## config.mk

```make
export PLATFORM = asap7
export DESIGN_NAME = rf_wb_arbiter
export DESIGN_NICKNAME = d
export VERILOG_FILES = /design/src/rtl/rf_wb_arbiter.sv
export SDC_FILE = /design/constraint.sdc
export NUM_CORES = 1
export LEC_CHECK = 0
export BUFFER_PORTS_ARGS = -buffer_cell BUFx4_ASAP7_75t_R
export CAP_MARGIN = 5
export CELL_PAD_IN_SITES_DETAIL_PLACEMENT = 0
export CELL_PAD_IN_SITES_GLOBAL_PLACEMENT = 1
export CORE_AREA = 1.5 1.5 15.8 16
export CORNER = BC
export DETAILED_ROUTE_END_ITERATION = 8
export DIE_AREA = 0 0 17.3 17.5
export GPL_TIMING_DRIVEN = 0
export PLACE_DENSITY = 0.73
export SYNTH_ARGS = -nofsm -noshare
export SYNTH_HDL_FRONTEND = slang
export SYNTH_SLANG_ARGS = --single-unit
```

## constraint.sdc

```tcl
# times in ps, capacitances in fF
create_clock -name clk -period 730 [get_ports clk]
set_input_delay 182.5 -clock clk [delete_from_list [all_inputs] [get_ports clk]]
set_output_delay 182.5 -clock clk [all_outputs]
set_load 1 [all_outputs]
```

## src/rtl/rf_wb_arbiter.sv

```systemverilog
// Writeback arbiter: round-robin between ALU (req0) and load unit (req1) feeding a
// 2-entry write queue that drains into the register file port, with a forwarding lookup.
module rf_wb_arbiter #(
    parameter int DATA_WIDTH = 32,
    parameter int ADDR_WIDTH = 5,
    parameter int QDEPTH     = 2
) (
    input  logic                  clk,
    input  logic                  rst,
    input  logic                  req0_valid,
    input  logic [ADDR_WIDTH-1:0] req0_dest,
    input  logic [DATA_WIDTH-1:0] req0_data,
    output logic                  req0_ready,
    input  logic                  req1_valid,
    input  logic [ADDR_WIDTH-1:0] req1_dest,
    input  logic [DATA_WIDTH-1:0] req1_data,
    output logic                  req1_ready,
    input  logic                  rf_wrt_stall,
    output logic                  rg_wrt_en,
    output logic [ADDR_WIDTH-1:0] rg_wrt_dest,
    output logic [DATA_WIDTH-1:0] rg_wrt_data,
    input  logic [ADDR_WIDTH-1:0] lookup_addr,
    output logic                  lookup_hit,
    output logic [DATA_WIDTH-1:0] lookup_data,
    output logic [1:0]            q_count
);

    // Entry 0 is always the head (oldest); entry 1 is the younger one.
    logic [ADDR_WIDTH-1:0] dest_reg  [0:QDEPTH-1];
    logic [DATA_WIDTH-1:0] data_reg  [0:QDEPTH-1];
    logic [ADDR_WIDTH-1:0] dest_next [0:QDEPTH-1];
    logic [DATA_WIDTH-1:0] data_next [0:QDEPTH-1];
    logic [1:0]            count_reg;
    logic [1:0]            count_next;
    logic                  rr_reg;
    logic                  rr_next;

    logic                  pop;
    logic                  space;
    logic                  grant0;
    logic                  grant1;
    logic                  push;
    logic [ADDR_WIDTH-1:0] push_dest;
    logic [DATA_WIDTH-1:0] push_data;
    logic [1:0]            wr_idx;
    logic [QDEPTH-1:0]     ent_valid;
    logic [QDEPTH-1:0]     match;

    assign pop    = (count_reg != 2'd0) && !rf_wrt_stall;
    assign space  = (count_reg < 2'd2) || pop;
    assign grant0 = space && req0_valid && (!req1_valid || !rr_reg);
    assign grant1 = space && req1_valid && (!req0_valid || rr_reg);

    assign push_dest = grant1 ? req1_dest : req0_dest;
    assign push_data = grant1 ? req1_data : req0_data;
    // x0 writes complete the handshake but are silently dropped.
    assign push      = (grant0 || grant1) && (push_dest != '0);

    assign req0_ready  = grant0;
    assign req1_ready  = grant1;
    assign rg_wrt_en   = pop;
    assign rg_wrt_dest = pop ? dest_reg[0] : '0;
    assign rg_wrt_data = pop ? data_reg[0] : '0;
    assign q_count     = count_reg;

    generate
        for (genvar gi = 0; gi < QDEPTH; gi++) begin : g_entry
            assign ent_valid[gi] = count_reg > 2'(gi);
            assign match[gi]     = ent_valid[gi] && (dest_reg[gi] == lookup_addr);
        end
    endgenerate

    assign lookup_hit  = (lookup_addr != '0) && (|match);
    assign lookup_data = !lookup_hit ? '0 :
                         match[1]    ? data_reg[1] : data_reg[0];

    always_comb begin
        for (int i = 0; i < QDEPTH; i++) begin
            dest_next[i] = dest_reg[i];
            data_next[i] = data_reg[i];
        end
        wr_idx = count_reg - {1'b0, pop};
        if (pop) begin
            dest_next[0] = dest_reg[1];
            data_next[0] = data_reg[1];
        end
        // New entry lands just behind whatever remains after this cycle's pop.
        if (push) begin
            dest_next[wr_idx[0]] = push_dest;
            data_next[wr_idx[0]] = push_data;
        end
        count_next = count_reg + {1'b0, push} - {1'b0, pop};
        rr_next    = rr_reg;
        if (grant0) rr_next = 1'b1;
        if (grant1) rr_next = 1'b0;
    end

    always_ff @(posedge clk) begin
        if (rst) begin
            count_reg <= 2'd0;
            rr_reg    <= 1'b0;
        end else begin
            count_reg <= count_next;
            rr_reg    <= rr_next;
        end
    end

    always_ff @(posedge clk) begin
        for (int i = 0; i < QDEPTH; i++) begin
            dest_reg[i] <= dest_next[i];
            data_reg[i] <= data_next[i];
        end
    end

endmodule

```

==> results of run 1 <==
-- logic make-up after synthesis --
logic type	Yosys count
buf+inv	98
simple gates	230
xor+xnor	6
compound gates	197
flops	77
-- power by group --
group / switching, mW / leakage (nW) / total (mW) / internal [mW]
clock network: 0.0581 / 2.04 / 0.141 / 0.0834
logic: 0.118 / 47.8 / 0.288 / 0.170
registers: 0.0484 / 11.6 / 0.306 / 0.257
-- worst max path at each step --
stage	start	end	slack (ps)	cells past startpoint
after floorplan	lookup_addr[0]	lookup_data[0]	238	6
after global routing	lookup_addr[1]	lookup_data[12]	168	8
final	lookup_addr[0]	lookup_data[26]	177	8
after global placement	lookup_addr[4]	lookup_data[1]	177	8
after detailed placement	lookup_addr[4]	lookup_data[1]	175	8
after CTS	lookup_addr[4]	lookup_data[1]	176	8
-- through the flow --
stage	instances	hold slack (ps)	instance area (um2)	setup WS, ps	power, mW
floorplan	608	42.16	73.75	238.3	0.5370
global placement	872	43.50	92.96	176.8	0.5961
detailed placement	872	44.41	92.96	175.3	0.5992
CTS	888	45.65	95.32	175.7	0.7360
global route	888	47.78	95.32	168.3	0.7561
finish	888	45.22	95.32	177.1	0.7349
-- cell type report --
cell class | instances | area (um2)
sequential | 77 | 22.45
multi-input combinational | 433 | 45.04
tap | 106 | 3.091
inverter | 45 | 2.027
buffer | 53 | 4.228
timing repair buffer | 158 | 16.13
clock buffer | 16 | 2.362
fill | 1146 | 108.7
-- metal layers --
metal | track usage | wire length [um]
M5 | 0.03281 | 111
M4 | 0.03018 | 233
M6 | 0 | 0
M7 | 0 | 0
M2 | 0.1952 | 870
M3 | 0.1748 | 1027
-- worst max-delay path, delay by kind of cell --
kind                      cells  cell delay [ps]
AOI/OAI and AO/OA             2               47
and+or+nand+nor               2               36
buffers and inverters         3               78
xor gates and xnor gates      1               19
-- cells in the final DEF (no fill, tap or decap), types with 2 or more instances in the layout --
cell and instances:
BUFx4 167, AND2x2 107, DFFHQNx1 77, OA21x2 75, BUFx2 45, INVx1 43
NAND2x1 40, NOR2x1 38, OA211x2 37, OR4x1 37, AOI211x1 33, AO21x1 21
AO21x2 20, XOR2x2 6, BUFx3 5, BUFx6f 4, OR5x1 3, BUFx12 3
AO221x1 2, AOI22x1 2, OAI21x1 2, OR3x1 2, AOI21x1 2, BUFx4f 2
==> qor.txt, run 1 <==
Relative slew slack: 0.8167
CP peak stage delay: 36 ps
R2R Setup Slk: 511 ps
Hold path depth: 1
Maximum number of pins on one net before global-route repair: 13
Nets@finish: 861
Fin util: 0.4673
Maxcap violations: 0
Detailed Routing Iterations Pass 1: 4
ANT nets after route: 0
Fin Clk Skew: 3.103 ps
CP Class: in -> out
Post-Synthesis Cells: 608
Synth top cells by count: AND2x2, DFFHQNx1, OA21x2
XOR/XNOR Fraction of Synth Area: 0.01305
Gr usage total: 0.08882
Yosys top cell area share: 0.3045
Leading area contributor after synthesis: DFFHQNx1
Worst Max-Slew Pin Slew: 58.65 ps
Row cnt: 53
Critical path launch point type: input pin
Yosys reg bits: 77
First-pass GRT wire length: 3332 um
Vias in the first global route: 6162
Buffers on Ports: 158
Reg2reg start: q_count[1]
WHS Endpoint: rr_reg
Hold_buf cts: 0
Max-slew violation count: 0
Post-Syn Nets: 692
Reg clk slew, reported paths: 18 ps
CTS root buffer: BUFx4
Ordered cell list for the critical path: BUFx4, XOR2x2, NAND2x1, NOR3x1, OAI21x1, BUFx2, AOI211x1, BUFx4
Final worst-path cycle share: 0.7573
Die Area: 302.8 um2
Arrival time at the worst endpoint: 370 ps
Area growth syn-to-layout: 29.26%
Critical path endpoint category: primary output
Die Y: 17.50 um
Share of cells above drive strength 1: 0.6113
Most frequent cell after synthesis: AND2x2
DR iter-0 viols: 71
Vias: 6337
Status: finished clean
Final wirelength: 2243 um
Largest register FFs: 64
Grt ovf: 0
IO Count: 159
Mean Syn Cell Area: 0.1213 um2
Largest family of logic cells by synthesized area: compound AO/OA/AOI/OAI gates
RR Endpoint: dest_reg[0][3]
Hold WC Path Type: reg -> reg
Later-pin clock latency in the skew report: 48 ps
Hold_sp: rr_reg
Antenna Diode Count: 0
Worst EP required: 548 ps
Shortest period the worst path allows: 552.9 ps
Crit-path slowest cell: BUFx2
Avg Vias per Cell: 7.136
Routed length per placed instance: 2.526 um
Post-synthesis simple-gate area fraction: 0.2827
Final setup violation count: 0
Netlist cell types: 29
TritonCTS Sinks: 77
Final hold violation count: 0
DP Wirelength: 1714 um
Leakage: 61.44 nW
Cell repeated most along the worst path: BUFx4
CTS tree: built
Adder-Cell Fraction of Synth Area: 0
Clock buffer count from CTS: 9
Post-synthesis async set-or-reset flop share: 0
Area contributors post-synth: DFFHQNx1, AND2x2, OA21x2, AOI211x1, OA211x2
Power per standard cell area: 7709 nW/um2
Routability Congestion: 0.5882
RSZ-0062 raised after global routing: false
Peak supply drop: 0.001567 V
Compound-Gate Fraction of Synth Area: 0.3149
Die X: 17.30 um
Most frequently used flop master after synthesis: DFFHQNx1
CTS Buffer Depth: 2
DRC: 0
Synth Warn #: 1
Setup bufs post-CTS: 0
Setup TNS: 0 ps
Max FO, Critical Path: 10
Worst R2R Path Depth: 9
H-Tree Level Count: 3
Max Clk Rate: 1809 MHz
Resized cells post-CTS: 0
Synthesized cell area: 73.75 um2
Starting Density: 0.3615
Core Footprint: 204.0 um2
Register area share after synthesis: 0.3045
No activity file was read; power rests on OpenSTA's default activity.
==> run 2, diff against run 1 <==
ABC_AREA = 1   (was not set)
CORE_AREA = 1.5 1.5 17.1 17.3   (was 1.5 1.5 15.8 16)
DIE_AREA = 0 0 18.6 18.8   (was 0 0 17.3 17.5)
PLACE_DENSITY = 0.75   (was 0.73)
clock period = 490 ps   (was 730 ps; I/O delays follow)
==> run 2 against run 1 <==
Effect of this change: total power increased by 110%; sequential cell count unchanged; synthesized cell count increased by 29%; critical endpoint is now lookup_data[1]; highest routed layer unchanged.
==> qor.txt, run 2 <==
Maxcap violations: 0 (unchanged)
Row cnt: 58 (was 53)
Area contributors post-synth: DFFHQNx1, NAND2x1, OAI21x1, NAND3x1, AO21x1 (was DFFHQNx1, AND2x2, OA21x2, AOI211x1, OA211x2)
Setup bufs post-CTS: 0 (unchanged)
Post-Syn Nets: 866 (was 692)
Largest register FFs: 64 (unchanged)
Post-synthesis simple-gate area fraction: 0.3516 (was 0.2827)
Power per standard cell area: 14160 nW/um2 (was 7709 nW/um2)
Final worst setup slack: 47.43 ps (was 177.1 ps)
Grt M2 use: 0.1871 (was 0.1952)
Crit-path slowest cell: BUFx2 (unchanged)
Critical path launch point type: input pin (unchanged)
Leading area contributor after synthesis: DFFHQNx1 (unchanged)
Starting Density: 0.3634 (was 0.3615)
Critical path endpoint category: primary output (unchanged)
Max FO, Critical Path: 10 (unchanged)
Netlist cell types: 28 (was 29)
DRC: 0 (unchanged)
Avg Vias per Cell: 6.427 (was 7.136)
Final Cell Area: 110.3 um2 (was 95.32 um2)
Worst Max-Slew Pin Slew: 63.18 ps (was 58.65 ps)
Compound-Gate Fraction of Synth Area: 0.2659 (was 0.3149)
Clock buffer count from CTS: 9 (unchanged)
Yosys top cell area share: 0.2537 (was 0.3045)
Final setup violation count: 0 (unchanged)
Switching Fraction: 0.3980 (was 0.3051)
Switch Pwr: 0.6220 mW (was 0.2242 mW)
Final hold violation count: 0 (unchanged)
Relative slew slack: 0.8026 (was 0.8167)
Shortest period the worst path allows: 442.6 ps
Later-pin clock latency in the skew report: 49 ps (was 48 ps)
CTS tree: built (unchanged)
Yosys reg bits: 77 (unchanged)
Synth top cells by count: NAND2x1, OAI21x1, INVx1 (was AND2x2, DFFHQNx1, OA21x2)
Total Power: 1.563 mW (was 0.7349 mW)
Share of cells above drive strength 1: 0.3389 (was 0.6113)
Core Footprint: 243.5 um2 (was 204.0 um2)
Grt ovf: 0 (unchanged)
Maximum number of pins on one net before global-route repair: 13 (unchanged)
Leakage: 69.69 nW (was 61.44 nW)
Buffers on Ports: 158 (unchanged)
Antenna Diode Count: 0 (unchanged)
Register area share after synthesis: 0.2537 (was 0.3045)
Critical path origin: lookup_addr[0] (unchanged)
Hold WC Path Type: reg -> reg (unchanged)
RSZ-0062 raised after global routing: false (unchanged)
Logic pwr share: 0.535 (was 0.391)
CTS root buffer: BUFx4 (unchanged)
Final wirelength: 2364 um (was 2243 um)
Status: finished clean (unchanged)
Area growth syn-to-layout: 24.68% (was 29.26%)
Die Y: 18.80 um (was 17.50 um)
Ordered cell list for the critical path: BUFx4, XOR2x2, AND3x1, AND2x2, OAI22x1, BUFx2, NOR2x1, BUFx4 (was BUFx4, XOR2x2, NAND2x1, NOR3x1, OAI21x1, BUFx2, AOI211x1, BUFx4)
M4 usage: 0.02261 (was 0.03018)
Adder-Cell Fraction of Synth Area: 0 (unchanged)
DP Wirelength: 1829 um (was 1714 um)
Place WS: 48.97 ps (was 175.3 ps)
Post-synthesis async set-or-reset flop share: 0 (unchanged)
Fin Clk Skew: 3.299 ps (was 3.103 ps)
Gr usage total: 0.08145 (was 0.08882)
ANT nets after route: 0 (unchanged)
Nets@finish: 1035 (was 861)
Commonest non-fill, non-tap cell in the layout: NAND2x1 (was BUFx4)
First-pass GRT wire length: 3551 um (was 3332 um)
Routed length per placed instance: 2.205 um (was 2.526 um)
Resized cells post-CTS: 0 (unchanged)
Synthesized cell area: 88.50 um2 (was 73.75 um2)
M3 usage: 0.1576 (was 0.1748)
Routability Congestion: 0.5503 (was 0.5882)
H-Tree Level Count: 3 (unchanged)
Cell repeated most along the worst path: BUFx4 (unchanged)
IO Count: 159 (unchanged)
Post-Synthesis Cells: 782 (was 608)
Final worst-path cycle share: 0.9032
DR iter-0 viols: 97 (was 71)
Synth Warn #: 1 (unchanged)
Flop pwr share: 0.331 (was 0.416)
Finished Layout Cells: 1072 (was 888)
Detailed Routing Iterations Pass 1: 4 (unchanged)
CTS Buffer Depth: 2 (unchanged)
Mean Syn Cell Area: 0.1132 um2 (was 0.1213 um2)
Vias in the first global route: 6578 (was 6162)
GRT Max-Usage Layer: M2 (unchanged)
TritonCTS Sinks: 77 (unchanged)
Die X: 18.60 um (was 17.30 um)
Hold_buf cts: 0 (unchanged)
Clock share of power: 0.134 (was 0.193)
Placed Area: 108.0 um2 (was 92.96 um2)
Vias: 6890 (was 6337)
Peak supply drop: 0.003057 V (was 0.001567 V)
Setup TNS: 0 ps (unchanged)
Max Clk Rate: 2260 MHz
Arrival time at the worst endpoint: 320 ps (was 370 ps)
Max-slew violation count: 0 (unchanged)
Hold_sp: data_reg[0][14] (was rr_reg)
CP Class: in -> out (unchanged)
Worst EP required: 368 ps (was 548 ps)
Most frequent cells in the layout: NAND2x1, BUFx4, OAI21x1 (was BUFx4, AND2x2, DFFHQNx1)
Pint: 0.9407 mW (was 0.5106 mW)
Reg2reg start: rr_reg (was q_count[1])
Placed cells: 1056 (was 872)
Reg clk slew, reported paths: 19 ps (was 18 ps)
CP peak stage delay: 38 ps (was 36 ps)
Die Area: 349.7 um2 (was 302.8 um2)
XOR/XNOR Fraction of Synth Area: 0.01993 (was 0.01305)
Most frequent cell after synthesis: NAND2x1 (was AND2x2)
Largest family of logic cells by synthesized area: simple AND/OR/NAND/NOR gates (was compound AO/OA/AOI/OAI gates)
Most frequently used flop master after synthesis: DFFHQNx1 (unchanged)
run 2: changes by cell type after synthesis, sizes merged, moves of 41 or more:
cell and change:
OA21 -41, NAND2 +158, AND2 -69, NAND3 +42, OAI21 +112, INV +49
run 2: cells by family (layout without fill, tap and decap cells):
| group | count (synthesis) | in the layout |
|---|---|---|
| flops | 77 | 77 |
| buf+inv | 154 | 328 |
| compound gates | 222 | 222 |
| xor+xnor | 11 | 11 |
| simple gates | 318 | 318 |
run 2: worst paths after layout:
kind	endpoint	slack, ps	cells after the start
max	lookup_data[1]	47	8
min	data_reg[0][14]	50	3
max reg2reg	data_reg[0][36]	212	12
min reg2reg	data_reg[0][14]	50	3
run 2: power groups by stage:
stage / clock [mW] / sequential [mW] / combinational [mW]
3_3_place_gp: 0 / 0.527 / 0.836
6_report: 0.209 / 0.517 / 0.836
5_1_grt: 0.217 / 0.524 / 0.877
3_5_place_dp: 0 / 0.528 / 0.838
4_1_cts: 0.210 / 0.518 / 0.841
2_1_floorplan: 0 / 0.519 / 0.705
run 2: metrics by stage:
step             util  hold slack [ps]
2_1_floorplan       -            47.98
3_3_place_gp   0.4435            49.65
3_5_place_dp   0.4435            49.47
4_1_cts        0.4531            50.30
5_1_grt        0.4531            52.26
6_report       0.4531            49.89
run 2: layer usage:
layer  vias to the layer above  wire, um
M2                        3616       968
M6                           0         0
M1                        2811         -
M3                         350      1083
M5                           0       129
M7                           -         0
M4                         113       183
run 2: area by class of cell:
type                            count  area [um2]
Multi-Input combinational cell    551       56.41
Tap cell                          116       3.383
Fill cell                        1417       133.2
Clock buffer                       16       2.333
Buffer                             60       5.438
Timing Repair Buffer              158       16.13
Sequential cell                    77       22.45
Inverter                           94       4.199
run 2: worst max-delay path: cells and delay by family:
kind	cells	cell delay, ps
simple gates	3	69
compound gates	1	21
buf+inv	3	76
xor+xnor	1	24
==> run 3, diff against run 2 <==
RECOVER_POWER = 50   (was not set)
==> run 3 against run 2 <==
Effect of this change: sequential power hardly changed; register-to-register slack worse by 38 ps; worst hold slack worse by 3.2 ps; non-clock buffer count stayed put; critical endpoint is now lookup_data[29]; clock-buffer cell count stayed put; highest routed layer unchanged; sequential cell count stayed put; die area stayed put; largest power group unchanged.
==> qor.txt, run 3 (synthesis gave the netlist of run 2 again) <==
Starting Density: 0.3634 (unchanged)
DR iter-0 viols: 95 (was 97)
Flop pwr share: 0.332 (was 0.331)
Later-pin clock latency in the skew report: 49 ps (about the same)
Max-slew violation count: 0 (unchanged)
Setup bufs post-CTS: 0 (unchanged)
Routed length per placed instance: 2.209 um (was 2.205 um)
Die Area: 349.7 um2 (unchanged)
Clock share of power: 0.135 (was 0.134)
H-Tree Level Count: 3 (unchanged)
Crit-path slowest cell: AND3x1 (was BUFx2)
Final wirelength: 2368 um (was 2364 um)
Finished Layout Cells: 1072 (unchanged)
Leakage: 68.94 nW (was 69.69 nW)
Clock buffer count from CTS: 9 (unchanged)
Relative slew slack: 0.8026 (unchanged)
Core Footprint: 243.5 um2 (unchanged)
Max Clk Rate: 2259 MHz (was 2260 MHz)
Placed cells: 1056 (unchanged)
Reg clk slew, reported paths: 18 ps (was 19 ps)
First-pass GRT wire length: 3551 um (unchanged)
Final hold violation count: 0 (unchanged)
CTS tree: built (unchanged)
Max FO, Critical Path: 10 (unchanged)
Nets@finish: 1035 (unchanged)
Place WS: 48.97 ps (unchanged)
CTS Buffer Depth: 2 (unchanged)
Worst Max-Slew Pin Slew: 63.18 ps (unchanged)
Vias in the first global route: 6578 (unchanged)
Cell repeated most along the worst path: BUFx4 (unchanged)
Ordered cell list for the critical path: BUFx4, XOR2x2, AND3x1, AND2x2, INVx1, BUFx2, OA21x2, NOR2x1, BUFx4 (was BUFx4, XOR2x2, AND3x1, AND2x2, OAI22x1, BUFx2, NOR2x1, BUFx4)
Antenna Diode Count: 0 (unchanged)
Detailed Routing Iterations Pass 1: 3 (was 4)
Peak supply drop: 0.003042 V (was 0.003057 V)
Commonest non-fill, non-tap cell in the layout: NAND2x1 (unchanged)
Switching Fraction: 0.3993 (was 0.3980)
Gr usage total: 0.08145 (unchanged)
Maximum number of pins on one net before global-route repair: 13 (unchanged)
ANT nets after route: 0 (unchanged)
Delay-heaviest family, CP: buffers and inverters (unchanged)
Switch Pwr: 0.6212 mW (was 0.6220 mW)
Worst hold slack: 46.65 ps (was 49.89 ps)
Final worst-path cycle share: 0.9034 (was 0.9032)
Worst EP required: 368 ps (about the same)
TritonCTS Sinks: 77 (unchanged)
CP Class: in -> out (unchanged)
DRC: 0 (unchanged)
Final worst setup slack: 47.34 ps (was 47.43 ps)
Pint: 0.9346 mW (was 0.9407 mW)
Critical path endpoint category: primary output (unchanged)
Final setup violation count: 0 (unchanged)
Fin Clk Skew: 3.414 ps (was 3.299 ps)
Shortest period the worst path allows: 442.7 ps (was 442.6 ps)
RSZ-0062 raised after global routing: false (unchanged)
Die Y: 18.80 um (unchanged)
Hold_buf cts: 0 (unchanged)
Critical path launch point type: input pin (unchanged)
Buffers on Ports: 158 (unchanged)
Total Power: 1.556 mW (was 1.563 mW)
Area growth syn-to-layout: 24.09% (was 24.68%)
IO Count: 159 (unchanged)
CP peak stage delay: 32 ps (was 38 ps)
Setup TNS: 0 ps (unchanged)
Most frequent cells in the layout: NAND2x1, BUFx4, OAI21x1 (unchanged)
Power per standard cell area: 14170 nW/um2 (was 14160 nW/um2)
Routability Congestion: 0.5503 (unchanged)
Row cnt: 58 (unchanged)
Avg Vias per Cell: 6.440 (was 6.427)
Hold WC Path Type: reg -> reg (unchanged)
CTS root buffer: BUFx4 (unchanged)
Share of cells above drive strength 1: 0.3368 (was 0.3389)
Vias: 6904 (was 6890)
Maxcap violations: 0 (unchanged)
Die X: 18.60 um (unchanged)
Arrival time at the worst endpoint: 320 ps (about the same)
Largest register FFs: 64 (unchanged)
Worst Path Buf+Inv: 4 (was 3)
DP Wirelength: 1829 um (unchanged)
Logic pwr share: 0.533 (was 0.535)
Grt ovf: 0 (unchanged)
Resized cells post-CTS: 0 (unchanged)
Status: finished clean (unchanged)
run 3: changes by cell type in the layout (fill, tap and decap cells not counted):
cell,change
BUFx2,+11
INVx3,-1
INVx1,+2
INVx2,-1
BUFx3,-3
BUFx4f,-5
BUFx6f,-3
run 3: stage by stage:
| stage | utilization | cell area (um2) |
|---|---|---|
| 2_1_floorplan | - | 88.50 |
| 3_3_place_gp | 0.4435 | 108.0 |
| 3_5_place_dp | 0.4435 | 108.0 |
| 4_1_cts | 0.4531 | 110.3 |
| 5_1_grt | 0.4509 | 109.8 |
| 6_report | 0.4509 | 109.8 |
run 3: final timing paths:
check	from	endpoint	slack (ps)	cells after the start
worst max register to register	q_count[1]	data_reg[0][7]	175	13
worst min register to register	q_count[1]	q_count[1]	47	1
worst min-delay path	q_count[1]	q_count[1]	47	1
worst max-delay path	lookup_addr[0]	lookup_data[29]	47	9
run 3: per-layer routing:
| metal | up-vias | wire, um | GRT usage |
|---|---|---|---|
| M2 | 3631 | 970 | 0.1871 |
| M3 | 350 | 1088 | 0.1576 |
| M6 | 0 | 0 | 0 |
| M4 | 112 | 181 | 0.02261 |
| M1 | 2811 | - | - |
| M7 | - | 0 | 0 |
| M5 | 0 | 127 | 0.03097 |
run 3: power groups by stage:
stage / registers, mW / clock network, mW / logic [mW]
4_1_cts: 0.518 / 0.210 / 0.841
5_1_grt: 0.524 / 0.217 / 0.870
3_5_place_dp: 0.528 / 0 / 0.838
3_3_place_gp: 0.527 / 0 / 0.836
6_report: 0.517 / 0.210 / 0.829
2_1_floorplan: 0.519 / 0 / 0.705
run 3: layout make-up:
type                            count  area, um2
Inverter                           94      4.155
Fill cell                        1426      133.7
Timing Repair Buffer              158      16.13
Buffer                             60      4.957
Sequential cell                    77      22.45
Tap cell                          116      3.383
Clock buffer                       16      2.333
Multi-Input combinational cell    551      56.41
